$ cat src/rtl/lrf_pkg.sv
// Shared derivations for the LRF core: beats per image, frames per fusion
// group and the counter widths that follow from them.
package lrf_pkg;

  // Beats needed to carry one square image of dim x dim 8-bit pixels.
  function automatic int calc_beats(input int image_dim, input int pixels_per_beat);
    return (image_dim * image_dim) / pixels_per_beat;
  endfunction

  // Number of frames fused into one output image.
  function automatic int calc_fuse(input int n_fuse_count);
    return 1 << n_fuse_count;
  endfunction

  // Width of a counter running 0..n-1; never narrower than one bit.
  function automatic int cnt_width(input int n);
    return (n <= 1) ? 1 : $clog2(n);
  endfunction

  // Occupancy counter width: must be able to hold the value 'depth' itself.
  function automatic int fifo_cnt_width(input int depth);
    return $clog2(depth) + 1;
  endfunction

endpackage

$ cat src/rtl/lrf_sync_fifo.sv
// First-word fall-through FIFO. The head entry is presented as soon as it
// is written; valid (not empty) comes straight from a register so the
// downstream handshake never sees a combinational path from push.
module lrf_sync_fifo
  import lrf_pkg::*;
#(
  parameter int WIDTH = 8,
  parameter int DEPTH = 8
) (
  input  logic                             clk,
  input  logic                             rst,
  input  logic                             push_i,
  input  logic [WIDTH-1:0]                 push_data_i,
  input  logic                             pop_i,
  output logic [WIDTH-1:0]                 head_o,
  output logic [fifo_cnt_width(DEPTH)-1:0] count_o,
  output logic                             full_o,
  output logic                             empty_o
);

  localparam int PW = $clog2(DEPTH);
  localparam int CW = fifo_cnt_width(DEPTH);

  logic [WIDTH-1:0] mem_q [DEPTH];
  logic [PW-1:0]    wr_ptr_q, wr_ptr_d;
  logic [PW-1:0]    rd_ptr_q, rd_ptr_d;
  logic [CW-1:0]    count_q, count_d;
  logic             valid_q, valid_d;
  logic             push_ok, pop_ok;

  assign full_o  = (count_q == CW'(DEPTH));
  assign empty_o = !valid_q;
  assign count_o = count_q;
  // A pop is only real when something is there; a push into a full FIFO
  // is accepted only when the head leaves in the same cycle.
  assign pop_ok  = pop_i && valid_q;
  assign push_ok = push_i && (!full_o || pop_ok);
  // Zero the bus while empty so stale slots never show on the output.
  assign head_o  = valid_q ? mem_q[rd_ptr_q] : '0;

  // Next-state for pointers, occupancy and the registered valid flag.
  always_comb begin
    wr_ptr_d = wr_ptr_q;
    rd_ptr_d = rd_ptr_q;
    count_d  = count_q;
    if (push_ok) wr_ptr_d = wr_ptr_q + 1'b1;
    if (pop_ok)  rd_ptr_d = rd_ptr_q + 1'b1;
    if (push_ok && !pop_ok) begin
      count_d = count_q + 1'b1;
    end else if (!push_ok && pop_ok) begin
      count_d = count_q - 1'b1;
    end
    valid_d = (count_d != '0);
  end

  // Storage array; contents need no reset because the pointers define validity.
  always_ff @(posedge clk) begin
    if (push_ok) mem_q[wr_ptr_q] <= push_data_i;
  end

  // Control state register.
  always_ff @(posedge clk or posedge rst) begin
    if (rst) begin
      wr_ptr_q <= '0;
      rd_ptr_q <= '0;
      count_q  <= '0;
      valid_q  <= 1'b0;
    end else begin
      wr_ptr_q <= wr_ptr_d;
      rd_ptr_q <= rd_ptr_d;
      count_q  <= count_d;
      valid_q  <= valid_d;
    end
  end

endmodule

$ cat src/rtl/lrf_out_stage.sv
// Output stage of the LRF fusion core. Tracks beat/frame position of the
// fused stream, keeps only the last frame of every fusion group, buffers it
// and drives it out as AXI4-Stream with tlast on the final beat of each image.
module lrf_out_stage
  import lrf_pkg::*;
#(
  parameter int PIXELS_PER_BEAT = 16,
  parameter int IMAGE_DIM       = 512,
  parameter int N_FUSE_COUNT    = 4,
  parameter int FIFO_DEPTH      = 8,
  parameter int DATA_WIDTH      = 8 * PIXELS_PER_BEAT
) (
  input  logic                  s_axis_aclk,
  input  logic                  s_axis_areset,
  input  logic [DATA_WIDTH-1:0] in_tdata,
  input  logic                  in_tvalid,
  output logic                  in_ready,
  output logic [DATA_WIDTH-1:0] m_axis_tdata,
  output logic                  m_axis_tvalid,
  input  logic                  m_axis_tready,
  output logic                  m_axis_tlast,
  output logic                  frame_done,
  output logic                  overflow
);

  localparam int BEATS  = calc_beats(IMAGE_DIM, PIXELS_PER_BEAT);
  localparam int FUSE   = calc_fuse(N_FUSE_COUNT);
  localparam int BEAT_W = cnt_width(BEATS);
  localparam int CW     = fifo_cnt_width(FIFO_DEPTH);

  localparam logic [BEAT_W-1:0]       BEAT_LAST  = BEAT_W'(BEATS - 1);
  localparam logic [N_FUSE_COUNT-1:0] FRAME_LAST = N_FUSE_COUNT'(FUSE - 1);

  logic [BEAT_W-1:0]       beat_cnt_q, beat_cnt_d;
  logic [N_FUSE_COUNT-1:0] frame_cnt_q, frame_cnt_d;
  logic                    overflow_q, overflow_d;
  logic                    frame_done_q, frame_done_d;

  logic                    keep, pop, drop, beat_wrap;
  logic [DATA_WIDTH:0]     push_data, head;
  logic [CW-1:0]           fifo_count;
  logic                    fifo_full, fifo_empty;

  assign beat_wrap = (beat_cnt_q == BEAT_LAST);
  assign keep      = in_tvalid && (frame_cnt_q == FRAME_LAST);
  assign push_data = {beat_wrap, in_tdata};
  assign pop       = m_axis_tvalid && m_axis_tready;
  // Mirrors the FIFO's own acceptance rule: full with no departing head.
  assign drop      = keep && fifo_full && !pop;

  lrf_sync_fifo #(
    .WIDTH (DATA_WIDTH + 1),
    .DEPTH (FIFO_DEPTH)
  ) u_fifo (
    .clk         (s_axis_aclk),
    .rst         (s_axis_areset),
    .push_i      (keep),
    .push_data_i (push_data),
    .pop_i       (pop),
    .head_o      (head),
    .count_o     (fifo_count),
    .full_o      (fifo_full),
    .empty_o     (fifo_empty)
  );

  assign {m_axis_tlast, m_axis_tdata} = head;
  assign m_axis_tvalid = !fifo_empty;
  // Two free slots of headroom cover the beat already in flight upstream.
  assign in_ready      = (fifo_count <= CW'(FIFO_DEPTH - 2));
  assign overflow      = overflow_q;
  assign frame_done    = frame_done_q;

  // Stream position tracking, sticky drop flag and end-of-image pulse.
  always_comb begin
    beat_cnt_d   = beat_cnt_q;
    frame_cnt_d  = frame_cnt_q;
    overflow_d   = overflow_q || drop;
    frame_done_d = pop && m_axis_tlast;
    if (in_tvalid) begin
      if (beat_wrap) begin
        beat_cnt_d  = '0;
        frame_cnt_d = frame_cnt_q + 1'b1;
      end else begin
        beat_cnt_d  = beat_cnt_q + 1'b1;
      end
    end
  end

  // Control state register.
  always_ff @(posedge s_axis_aclk or posedge s_axis_areset) begin
    if (s_axis_areset) begin
      beat_cnt_q   <= '0;
      frame_cnt_q  <= '0;
      overflow_q   <= 1'b0;
      frame_done_q <= 1'b0;
    end else begin
      beat_cnt_q   <= beat_cnt_d;
      frame_cnt_q  <= frame_cnt_d;
      overflow_q   <= overflow_d;
      frame_done_q <= frame_done_d;
    end
  end

endmodule

$ cat config.mk
export PLATFORM = ihp-sg13g2
export DESIGN_NAME = lrf_out_stage
export DESIGN_NICKNAME = d
export VERILOG_FILES = /design/src/rtl/lrf_pkg.sv /design/src/rtl/lrf_sync_fifo.sv /design/src/rtl/lrf_out_stage.sv
export SDC_FILE = /design/constraint.sdc
export NUM_CORES = 1
export LEC_CHECK = 0
export BUFFER_PORTS_ARGS = -buffer_cell sg13g2_buf_2
export CAP_MARGIN = 10
export CORE_ASPECT_RATIO = 1.75
export CORE_UTILIZATION = 47
export CTS_CLUSTER_DIAMETER = 150
export DETAILED_ROUTE_END_ITERATION = 16
export PLACE_DENSITY_LB_ADDON = 0.25
export SETUP_SLACK_MARGIN = 0.05
export SLEW_MARGIN = 20
export SYNTH_ARGS = -nofsm -noshare
export SYNTH_HDL_FRONTEND = slang
export SYNTH_SLANG_ARGS = --single-unit
$ cat constraint.sdc
create_clock -name s_axis_aclk -period 1.35 [get_ports s_axis_aclk]
set_input_delay 0.2025 -clock s_axis_aclk [delete_from_list [all_inputs] [get_ports s_axis_aclk]]
set_output_delay 0.2025 -clock s_axis_aclk [all_outputs]
set_load 0.02 [all_outputs]
==> metrics, run 1 <==
clk_skew=0.0276 ns; core area=189000 um2; Pint=0.0633 W; CP Launch Type=flip-flop; Worst Path Class, Setup=flip-flop to output pin; Post-route DRC=0; Pleak=roughly 5500 nW; H-tree levels=5; Nets=4974; Syn Inst Count=3079; setup_tns=-68.98 ns; global-route wire length before repair=242000 um; Pins Over Slew Limit=0; Clock Latency Late Sink=0.43 ns; Max Fclk=~550 MHz; Yosys warnings=1; r2r endpoint=u_fifo.mem_q[2][120]$_DFFE_PP_; post-synth top area cell=dfrbpq_1; fin crit share=1.34; Critical Path End Type=output pin; Distinct cells, synth=32; TAP cells=0; initial antenna violation count=1; CTS tree=built; syn avg cell area=29.1 um2; Multi-input gate area=approximately 33000 um2; num rows=roughly 150; ant diodes=0; Reg area=52100 um2; r2r startpoint=u_fifo.valid_q$_DFF_PP0_; Num CTS Buffers=182; min Tclk post-route=~1.8 ns; die footprint=224000 um2; reg-to-reg slack, setup=-0.13 ns; Max FO, Critical Path=8; Metal2 Resource Use GR=0.237; wire length per cell=33.2 um; port bufs=264; share of layout cells above drive strength 1=0.187; clk sinks=1063; Die Ht=613 um; P&R area growth vs syn=33.3%; Root Buffer=buf_16; slew at the pin with the worst max-slew slack=approximately 0.36 ns; setup slack after layout=-0.455 ns; Max-Cap Viols=0; Area contributors post-synth=dfrbpq_1 (58%), mux2_1 (23%), mux4_1 (11%); pre-CTS setup slack=-0.454 ns; Psw=0.0106 W; relative slew slack=0.857; DP HPWL=around 120000 um; status=finished, violations left; pins over their fanout limit=1; FILL cells=roughly 8.3k; largest net degree at the start of global routing=17; Vias/cell=around 5.6; gp weighted congestion=0.497; GRT busiest layer=Metal2; number of DRC markers in iteration 0=approximately 900; clock share of power=0.406; Metal4 usage=0; Worst Setup EP=m_axis_tlast; R2R depth=12; GRT Resource Usage Total=0.0930; Fin Hold WS=0.109 ns; switching fraction of total power=0.144; gr ovfl total=0; setup violators final=733; Sequential Power Share=0.579; final hold violation count=0; vias in the first global route=31.3k; Die Width=approximately 370 um; Seq/Total Area, Yosys=0.581; Power Dens Cells=619 nW/um2; post-synth top area share=0.581; DR pass1 iterations=4; Initial Util=0.473; Ports=265; Post-DRT Antenna Nets=0; routed wire length=161000 um; clock transition at the registers of the reported paths=about 0.02 ns; Mapped Area=89600 um2; worst min-delay path class=input port to flip-flop; violated checks=max-fanout violations, negative setup slack; via count=27.4k; RSZ-0062 raised after global routing=true; GR Util Metal3=0.143; worst vdd ir=~0.011 V; WP data required=about 1.2 ns; Comb power frac=0.015; final design utilization=0.631; Crit. Startpoint=u_fifo.rd_ptr_q[0]$_DFFE_PP0P_; Clock Path Buffers=4; flops & latches, synth=between 1k and 1.5k; crit path DAT=1.60 ns
-- per-stage QoR --
stage	power [W]	instance area [um2]	cells
6_report	0.0740	119000	4846
5_1_grt	0.0756	119000	4846
4_1_cts	0.0742	118000	4819
3_5_place_dp	0.0440	103000	4444
3_3_place_gp	0.0440	103000	4442
2_1_floorplan	0.0438	98200	4110
-- layout by cell type, fill, tap and decap left out --
| cell | Yosys | routed |
|---|---|---|
| and3_1 | 2 | 2 |
| and2_2 | 0 | 23 |
| a21oi_1 | 3 | 3 |
| nor3_2 | 2 | 2 |
| nor2b_1 | 1 | 1 |
| xor2_1 | 5 | 5 |
| buf_1 | 202 | 123 |
| buf_4 | 52 | 24 |
| dlygate4sd3_1 | 0 | 128 |
| or3_1 | 1 | 1 |
| nor2_2 | 0 | 1 |
| and2_1 | 139 | 116 |
| dfrbpq_2 | 0 | 3 |
| buf_2 | 48 | 268 |
| a22oi_1 | 3 | 3 |
| nand3b_1 | 1 | 1 |
| nor2_1 | 8 | 7 |
| nor2b_2 | 3 | 3 |
| and3_2 | 1 | 1 |
| or2_1 | 1 | 1 |
| xnor2_1 | 22 | 22 |
| dfrbpq_1 | 1063 | 1060 |
| mux2_1 | 1157 | 1134 |
| nand4_1 | 10 | 10 |
| nand2_2 | 1 | 1 |
| buf_8 | 53 | 203 |
| inv_1 | 4 | 5 |
| or4_1 | 1 | 1 |
| nand2_1 | 12 | 12 |
| o21ai_1 | 5 | 5 |
| buf_16 | 10 | 354 |
| nand3_1 | 7 | 7 |
| mux2_2 | 0 | 23 |
| and4_1 | 2 | 2 |
| nor3_1 | 1 | 1 |
| tiehi | 1 | 1032 |
| mux4_1 | 258 | 258 |
-- area by class of cell --
type                            instances  share of cell area
Tie cell                             1032              0.0627
Sequential cell                      1063               0.436
Clock inverter                          1           0.0000456
Timing Repair Buffer                  913               0.152
Inverter                                4            0.000182
Clock buffer                          187              0.0710
Multi-Input combinational cell       1646               0.278
-- power by group through the flow --
stage	clock, W	sequential (W)	combinational, W
floorplan	0	0.0432	0.000609
global placement	0	0.0432	0.000787
detailed placement	0	0.0432	0.000791
CTS	0.0303	0.0429	0.00104
global route	0.0315	0.0428	0.00123
finish	0.0300	0.0429	0.00108
-- worst min path at each step --
stage / start / to / slack [ns] / cells past startpoint
after floorplan: beat_cnt_q[4]$_DFFE_PP0P_ / beat_cnt_q[4]$_DFFE_PP0P_ / 0.25 / 1
after global placement: beat_cnt_q[4]$_DFFE_PP0P_ / beat_cnt_q[4]$_DFFE_PP0P_ / 0.27 / 1
after detailed placement: beat_cnt_q[4]$_DFFE_PP0P_ / beat_cnt_q[4]$_DFFE_PP0P_ / 0.27 / 1
after CTS: in_tdata[123] / u_fifo.mem_q[3][123]$_DFFE_PP_ / 0.01 / 2
after global routing: in_tdata[123] / u_fifo.mem_q[3][123]$_DFFE_PP_ / 0.01 / 2
final: in_tdata[123] / u_fifo.mem_q[0][123]$_DFFE_PP_ / 0.11 / 2
-- per-layer routing --
metal | vias up | wire, um
Metal1 | 14900 | -
Metal3 | 119 | 66700
Metal4 | 0 | 877
Metal5 | - | 0
Metal2 | 12400 | 93500
-- flip-flops by register name, summed over array words and instances (netlist names) --
signal / cells
beat_cnt_q: 14
u_fifo.count_o: 4
frame_done: 1
overflow: 1
u_fifo.rd_ptr_q: 3
frame_cnt_q: 4
u_fifo.valid_q: 1
u_fifo.wr_ptr_q: 3
u_fifo.mem_q: 1032
-- synthesized netlist by cell type, drive strengths merged --
library cell and n:
nand2 13, nor2 8, nand3b 1, and3 3
a22oi 3, or3 1, a21oi 3, nand4 10
xor2 5, dfrbpq 1063, or2 1, inv 4
buf 365, mux4 258, tiehi 1, nor3 3
and2 139, xnor2 22, nor2b 4, mux2 1157
and4 2, or4 1, o21ai 5, nand3 7
-- cell families (layout without fill, tap and decap cells) --
logic type,Yosys count,count (layout),share of synthesized area
XOR/XNOR,27,27,0.00438
AO/OA/AOI/OAI,11,11,0.00117
buffers and inverters,369,1105,0.0489
multiplexers,1415,1415,0.344
AND/OR/NAND/NOR,193,193,0.0200
other,1,1032,0.0000810
flip-flops,1063,1063,0.581
-- worst max-delay path, cell delays in order (launching register included) --
cell and delay, ns:
dfrbpq_2 0.22, buf_16 0.10, buf_16 0.07, buf_1 0.08
buf_8 0.08, buf_8 0.06, mux4_1 0.21, mux2_1 0.13
and2_2 0.14, buf_8 0.10
-- timing repair --
action,CTS,global route
hold buffers,128,0
setup buffers,60,32
pin swaps,14,12
setup endpoints to repair,975,1107
cloned,0,0
gates resized for setup,283,118
endpoints found under the hold margin,986,0
No activity file was read; power rests on OpenSTA's default activity.
==> run 2, diff against run 1 <==
Settings changed: CORE_ASPECT_RATIO 1.75 to default.
==> metrics, run 2 (synthesis gave the netlist of run 1 again) <==
status=finished, violations left; violated checks=max-fanout violations, negative setup slack; fin crit share=1.30; largest net degree at the start of global routing=17; Max Fclk=571 MHz; Pleak=5490 nW; Post-route DRC=0; DP HPWL=114000 um; gp weighted congestion=0.489; Initial Util=0.473; setup violators final=1080; Clock Path Buffers=4; Nets=between 4k and 5k; Root Buffer=buf_16; Pins Over Slew Limit=0; Max FO, Critical Path=8; Critical Path End Type=output pin; Num CTS Buffers=~180; die footprint=222000 um2; core area=189000 um2; Die Ht=between 400 and 500 um; worst vdd ir=between 0.007 and 0.008 V; Post-DRT Antenna Nets=0; most common cell after layout, fill and taps aside=mux2_1; P&R area growth vs syn=36.1%; Power Dens Cells=606 nW/um2; TAP cells=0; worst min-delay path class=input port to asynchronous set/reset pin; share of layout cells above drive strength 1=0.191; port bufs=approximately 260; RSZ-0062 raised after global routing=true; slew at the pin with the worst max-slew slack=0.227 ns; Die Width=around 470 um; Fin Hold WS=0.120 ns; relative slew slack=0.910; WP data required=around 1.2 ns; clock transition at the registers of the reported paths=roughly 0.020 ns; design area=122000 um2; placed instance area=between 100000 and 150000 um2; number of DRC markers in iteration 0=about 870; most frequent cells in the layout=mux2_1 (1124), dfrbpq_1 (1058), tiehi (1032); Biggest register=u_fifo.mem_q; crit path DAT=1.55 ns; Max-Cap Viols=0; Ports=265; CP Launch Type=flip-flop; wire length per cell=between 30 and 40 um; biggest regs=u_fifo.mem_q x1032, beat_cnt_q x14; pins over their fanout limit=1; FILL cells=7937; min Tclk post-route=1.75 ns; vias in the first global route=31.3k; setup_tns=-92.47 ns; via count=roughly 28k; H-tree levels=5; Clock Latency Late Sink=0.42 ns; R2R depth=10; initial antenna violation count=0; final hold violation count=0; global-route wire length before repair=240000 um; setup slack after layout=-0.402 ns; clk_skew=0.0164 ns; gr ovfl total=0; Multi-input gate area=approximately 33000 um2; num rows=115; Worst Path Class, Setup=flip-flop to output pin; GRT Resource Usage Total=0.0919; CTS tree=built; Reg area=52100 um2; routed wire length=approximately 160000 um; clk sinks=1063; DR pass1 iterations=4; ant diodes=0; Vias/cell=5.68; Largest register FFs=1032
==> run 2: metal layers <==
layer   track usage  vias to the layer above  routed length (um)
Metal1            -                    14900                   -
Metal2        0.220                    12700               88800
Metal3        0.153                       84               72400
Metal4            0                        0                 447
Metal5            0                        -                   0
==> run 2: report_power, final <==
part / switching, W / internal, W / total (W)
combinational: 0.000731 / 0.000355 / 0.00109
clock: 0.00982 / 0.0202 / 0.0300
sequential: 0.0000474 / 0.0428 / 0.0429
total: 0.0106 / 0.0633 / 0.0739
==> run 2: path summary, 6_finish.rpt <==
kind | start | end | slack [ns]
max | u_fifo.rd_ptr_q[0]$_DFFE_PP0P_ | m_axis_tdata[9] | -0.40
min | s_axis_areset | frame_cnt_q[2]$_DFFE_PP0P_ | 0.12
max reg2reg | frame_cnt_q[0]$_DFFE_PP0P_ | u_fifo.mem_q[1][5]$_DFFE_PP_ | -0.13
min reg2reg | beat_cnt_q[13]$_DFFE_PP0P_ | beat_cnt_q[13]$_DFFE_PP0P_ | 0.27
max in group asynchronous | s_axis_areset | beat_cnt_q[10]$_DFFE_PP0P_ | 0.93
min in group s_axis_aclk | m_axis_tready | frame_done$_DFF_PP0_ | 0.12
==> run 2: final cells by class <==
class | count | area share
clock buffers | 187 | 0.0696
repair buffers | 930 | 0.169
multi-input cells | 1646 | 0.272
tie cells | 1032 | 0.0614
inverters | 4 | 0.000179
clock inverters | 1 | 0.0000446
flip-flops and latches | 1063 | 0.427
==> run 2: timing repair <==
| item | in CTS | in global routing |
|---|---|---|
| hold endpoints to repair | 967 | 2 |
| endpoints found under the setup margin | 1119 | 1163 |
| pin swaps | 16 | 5 |
| resized for setup | 330 | 202 |
| hold buffers | 127 | 1 |
| setup buffers | 61 | 51 |
==> run 2: critical path: stages, from the launching register on <==
cell      delay [ns]
dfrbpq_2        0.22
buf_8           0.12
buf_8           0.11
buf_8           0.11
mux4_1          0.25
mux2_1          0.14
and2_1          0.10
buf_2           0.10
==> run 2: per-stage QoR <==
stage / power (W) / worst slack (ns) / util / cells
2_1_floorplan: 0.0438 / -0.0824 / - / 4110
3_3_place_gp: 0.0440 / -0.190 / 0.546 / 4439
3_5_place_dp: 0.0440 / -0.478 / 0.546 / 4440
4_1_cts: 0.0741 / -0.536 / 0.628 / 4816
5_1_grt: 0.0755 / -0.571 / 0.644 / 4863
6_report: 0.0739 / -0.402 / 0.644 / 4863
==> run 3, diff against run 2 <==
Clock period 1.35 ns to 2.1 ns, I/O delays scaled along.
==> metrics, run 3 (synthesis gave the netlist of run 1 again) <==
setup violators final=0; initial antenna violation count=1; final design utilization=0.575; Post-route DRC=0; clock share of power=0.406; Max FO, Critical Path=8; die footprint=about 220000 um2; hold path depth=2; Worst Path Class, Setup=flip-flop to output pin; final hold violation count=0; pins over their fanout limit=1; placed instance area=98700 um2; share of layout cells above drive strength 1=0.151; Non-Filler Instances=4583; Top delay family on crit path=buffers and inverters; TAP cells=0; r2r startpoint=u_fifo.count_o[0]$_DFF_PP0_; top layer in use=Metal5; largest net degree at the start of global routing=17; routed wire length=153000 um; Initial Util=0.473; Metal2 wire length=80200 um; Die Width=472 um; Top cell by count, worst path=buf_4; violated checks=max-fanout violations; status=finished, violations left; Largest register FFs=1032; Pint=0.0406 W; Die Ht=472 um; Vias/cell=5.75; Max Fclk=523 MHz; number of DRC markers in iteration 0=911; gp weighted congestion=~0.49; Post-DRT Antenna Nets=0; placed insts=4377; FILL cells=9044; setup slack after layout=0.188 ns; CP max stage cell=dfrbpq_2; clk sinks=1063; H-tree levels=5; Multi-input gate area=approximately 33000 um2; Comb power frac=0.011; CTS tree=built; Worst Hold End=u_fifo.mem_q[6][8]$_DFFE_PP_; WP data required=about 1.8 ns; pre-CTS setup slack=0.0632 ns; GRT Resource Usage Total=0.0884; setup_tns=0 ns; hold_sp=in_tdata[8]; Pins Over Slew Limit=0; slew at the pin with the worst max-slew slack=0.606 ns; slowest stage delay, CP=0.25 ns; ant diodes=0; via count=roughly 26k; relative slew slack=0.758; Biggest register=u_fifo.mem_q; Reg area=~52000 um2; CP Launch Type=flip-flop; DR pass1 iterations=4; Nets=4711; CP Buf/Inv Count=3; reg-to-reg slack, setup=0.29 ns; num rows=115; switching fraction of total power=0.142; WL Metal3=71900 um; worst-path cell chain=buf_4 > buf_4 > mux4_1 > mux2_1 > and2_1 > buf_2; vias in the first global route=30.1k; core area=189000 um2; Num CTS Buffers=182; Ports=265; Clock Path Buffers=4; path length in cells of the critical path=6; global-route wire length before repair=231000 um; Clock Latency Late Sink=0.41 ns; design area=109000 um2; Critical Path End Type=output pin; P&R area growth vs syn=21.6%; fin crit share=0.910; crit path DAT=1.60 ns; Metal4 Routed Length=1190 um; gr ovfl total=0; wire length per cell=33.5 um; DP HPWL=between 100000 and 150000 um; worst vdd ir=approximately 0.011 V; R2R depth=7; Pleak=a little under 6000 nW; worst min-delay path class=input port to flip-flop; port bufs=264; Power Dens Cells=about 430 nW/um2; Max-Cap Viols=0; Root Buffer=buf_16; clock transition at the registers of the reported paths=around 0.02 ns; Sequential Power Share=0.583; Crit. Startpoint=u_fifo.rd_ptr_q[0]$_DFFE_PP0P_; r2r endpoint=u_fifo.mem_q[3][124]$_DFFE_PP_; RSZ-0062 raised after global routing=true; most common cell after layout, fill and taps aside=mux2_1; most frequent cells in the layout=mux2_1 (1142), dfrbpq_1 (1060), tiehi (1032); min Tclk post-route=1.91 ns; clk_skew=0.0117 ns; Psw=0.00670 W; biggest regs=u_fifo.mem_q x1032, beat_cnt_q x14
[run 3: through the flow]
stage	hold WS, ns	total power, W
after global placement	0.267	0.0283
after detailed placement	0.269	0.0283
after floorplan	0.255	0.0281
after global routing	0.0550	0.0483
after CTS	0.0416	0.0474
final	0.154	0.0473
[run 3: metal layers]
metal,vias to the layer above,GRT usage
Metal2,12000,0.203
Metal3,103,0.153
Metal1,14300,-
Metal4,4,0.000691
Metal5,-,0
[run 3: worst max-delay path by stage]
| stage | to | slack, ns |
|---|---|---|
| CTS | m_axis_tdata[69] | 0.004 |
| floorplan | u_fifo.mem_q[2][100]$_DFFE_PP_ | 0.59 |
| global route | m_axis_tdata[48] | 0.008 |
| detailed placement | u_fifo.mem_q[0][43]$_DFFE_PP_ | 0.06 |
| finish | m_axis_tdata[13] | 0.19 |
| global placement | u_fifo.mem_q[0][43]$_DFFE_PP_ | 0.07 |
[run 3: area by class of cell]
cell class | instances | share of cell area
clock buffers | 187 | 0.0779
clock inverters | 1 | 0.0000500
inverters | 4 | 0.000200
multi-input cells | 1646 | 0.304
flip-flops and latches | 1063 | 0.478
tie cells | 1032 | 0.0688
repair buffers | 650 | 0.0703
[run 3: power groups by stage]
stage               Clock [W]  Sequential, W  Combinational (W)
finish                 0.0192         0.0276           0.000520
global route           0.0201         0.0276           0.000602
CTS                    0.0194         0.0276           0.000492
detailed placement          0         0.0278           0.000490
global placement            0         0.0278           0.000488
floorplan                   0         0.0278           0.000392
[run 3: worst reg2reg max path, stage by stage (launching register included)]
cell and delay [ns]:
dfrbpq_1 0.23, nor3_2 0.13, nand3_1 0.29, nand4_1 0.21, buf_4 0.18, buf_4 0.17
buf_1 0.26, mux2_1 0.22
[run 3: what timing repair did]
| item | CTS | global route |
|---|---|---|
| setup endpoints to repair | 126 | 120 |
| setup buffers | 3 | 14 |
| resized for setup | 128 | 70 |
| hold endpoints to repair | 1 | 0 |
| hold buffers | 1 | 0 |
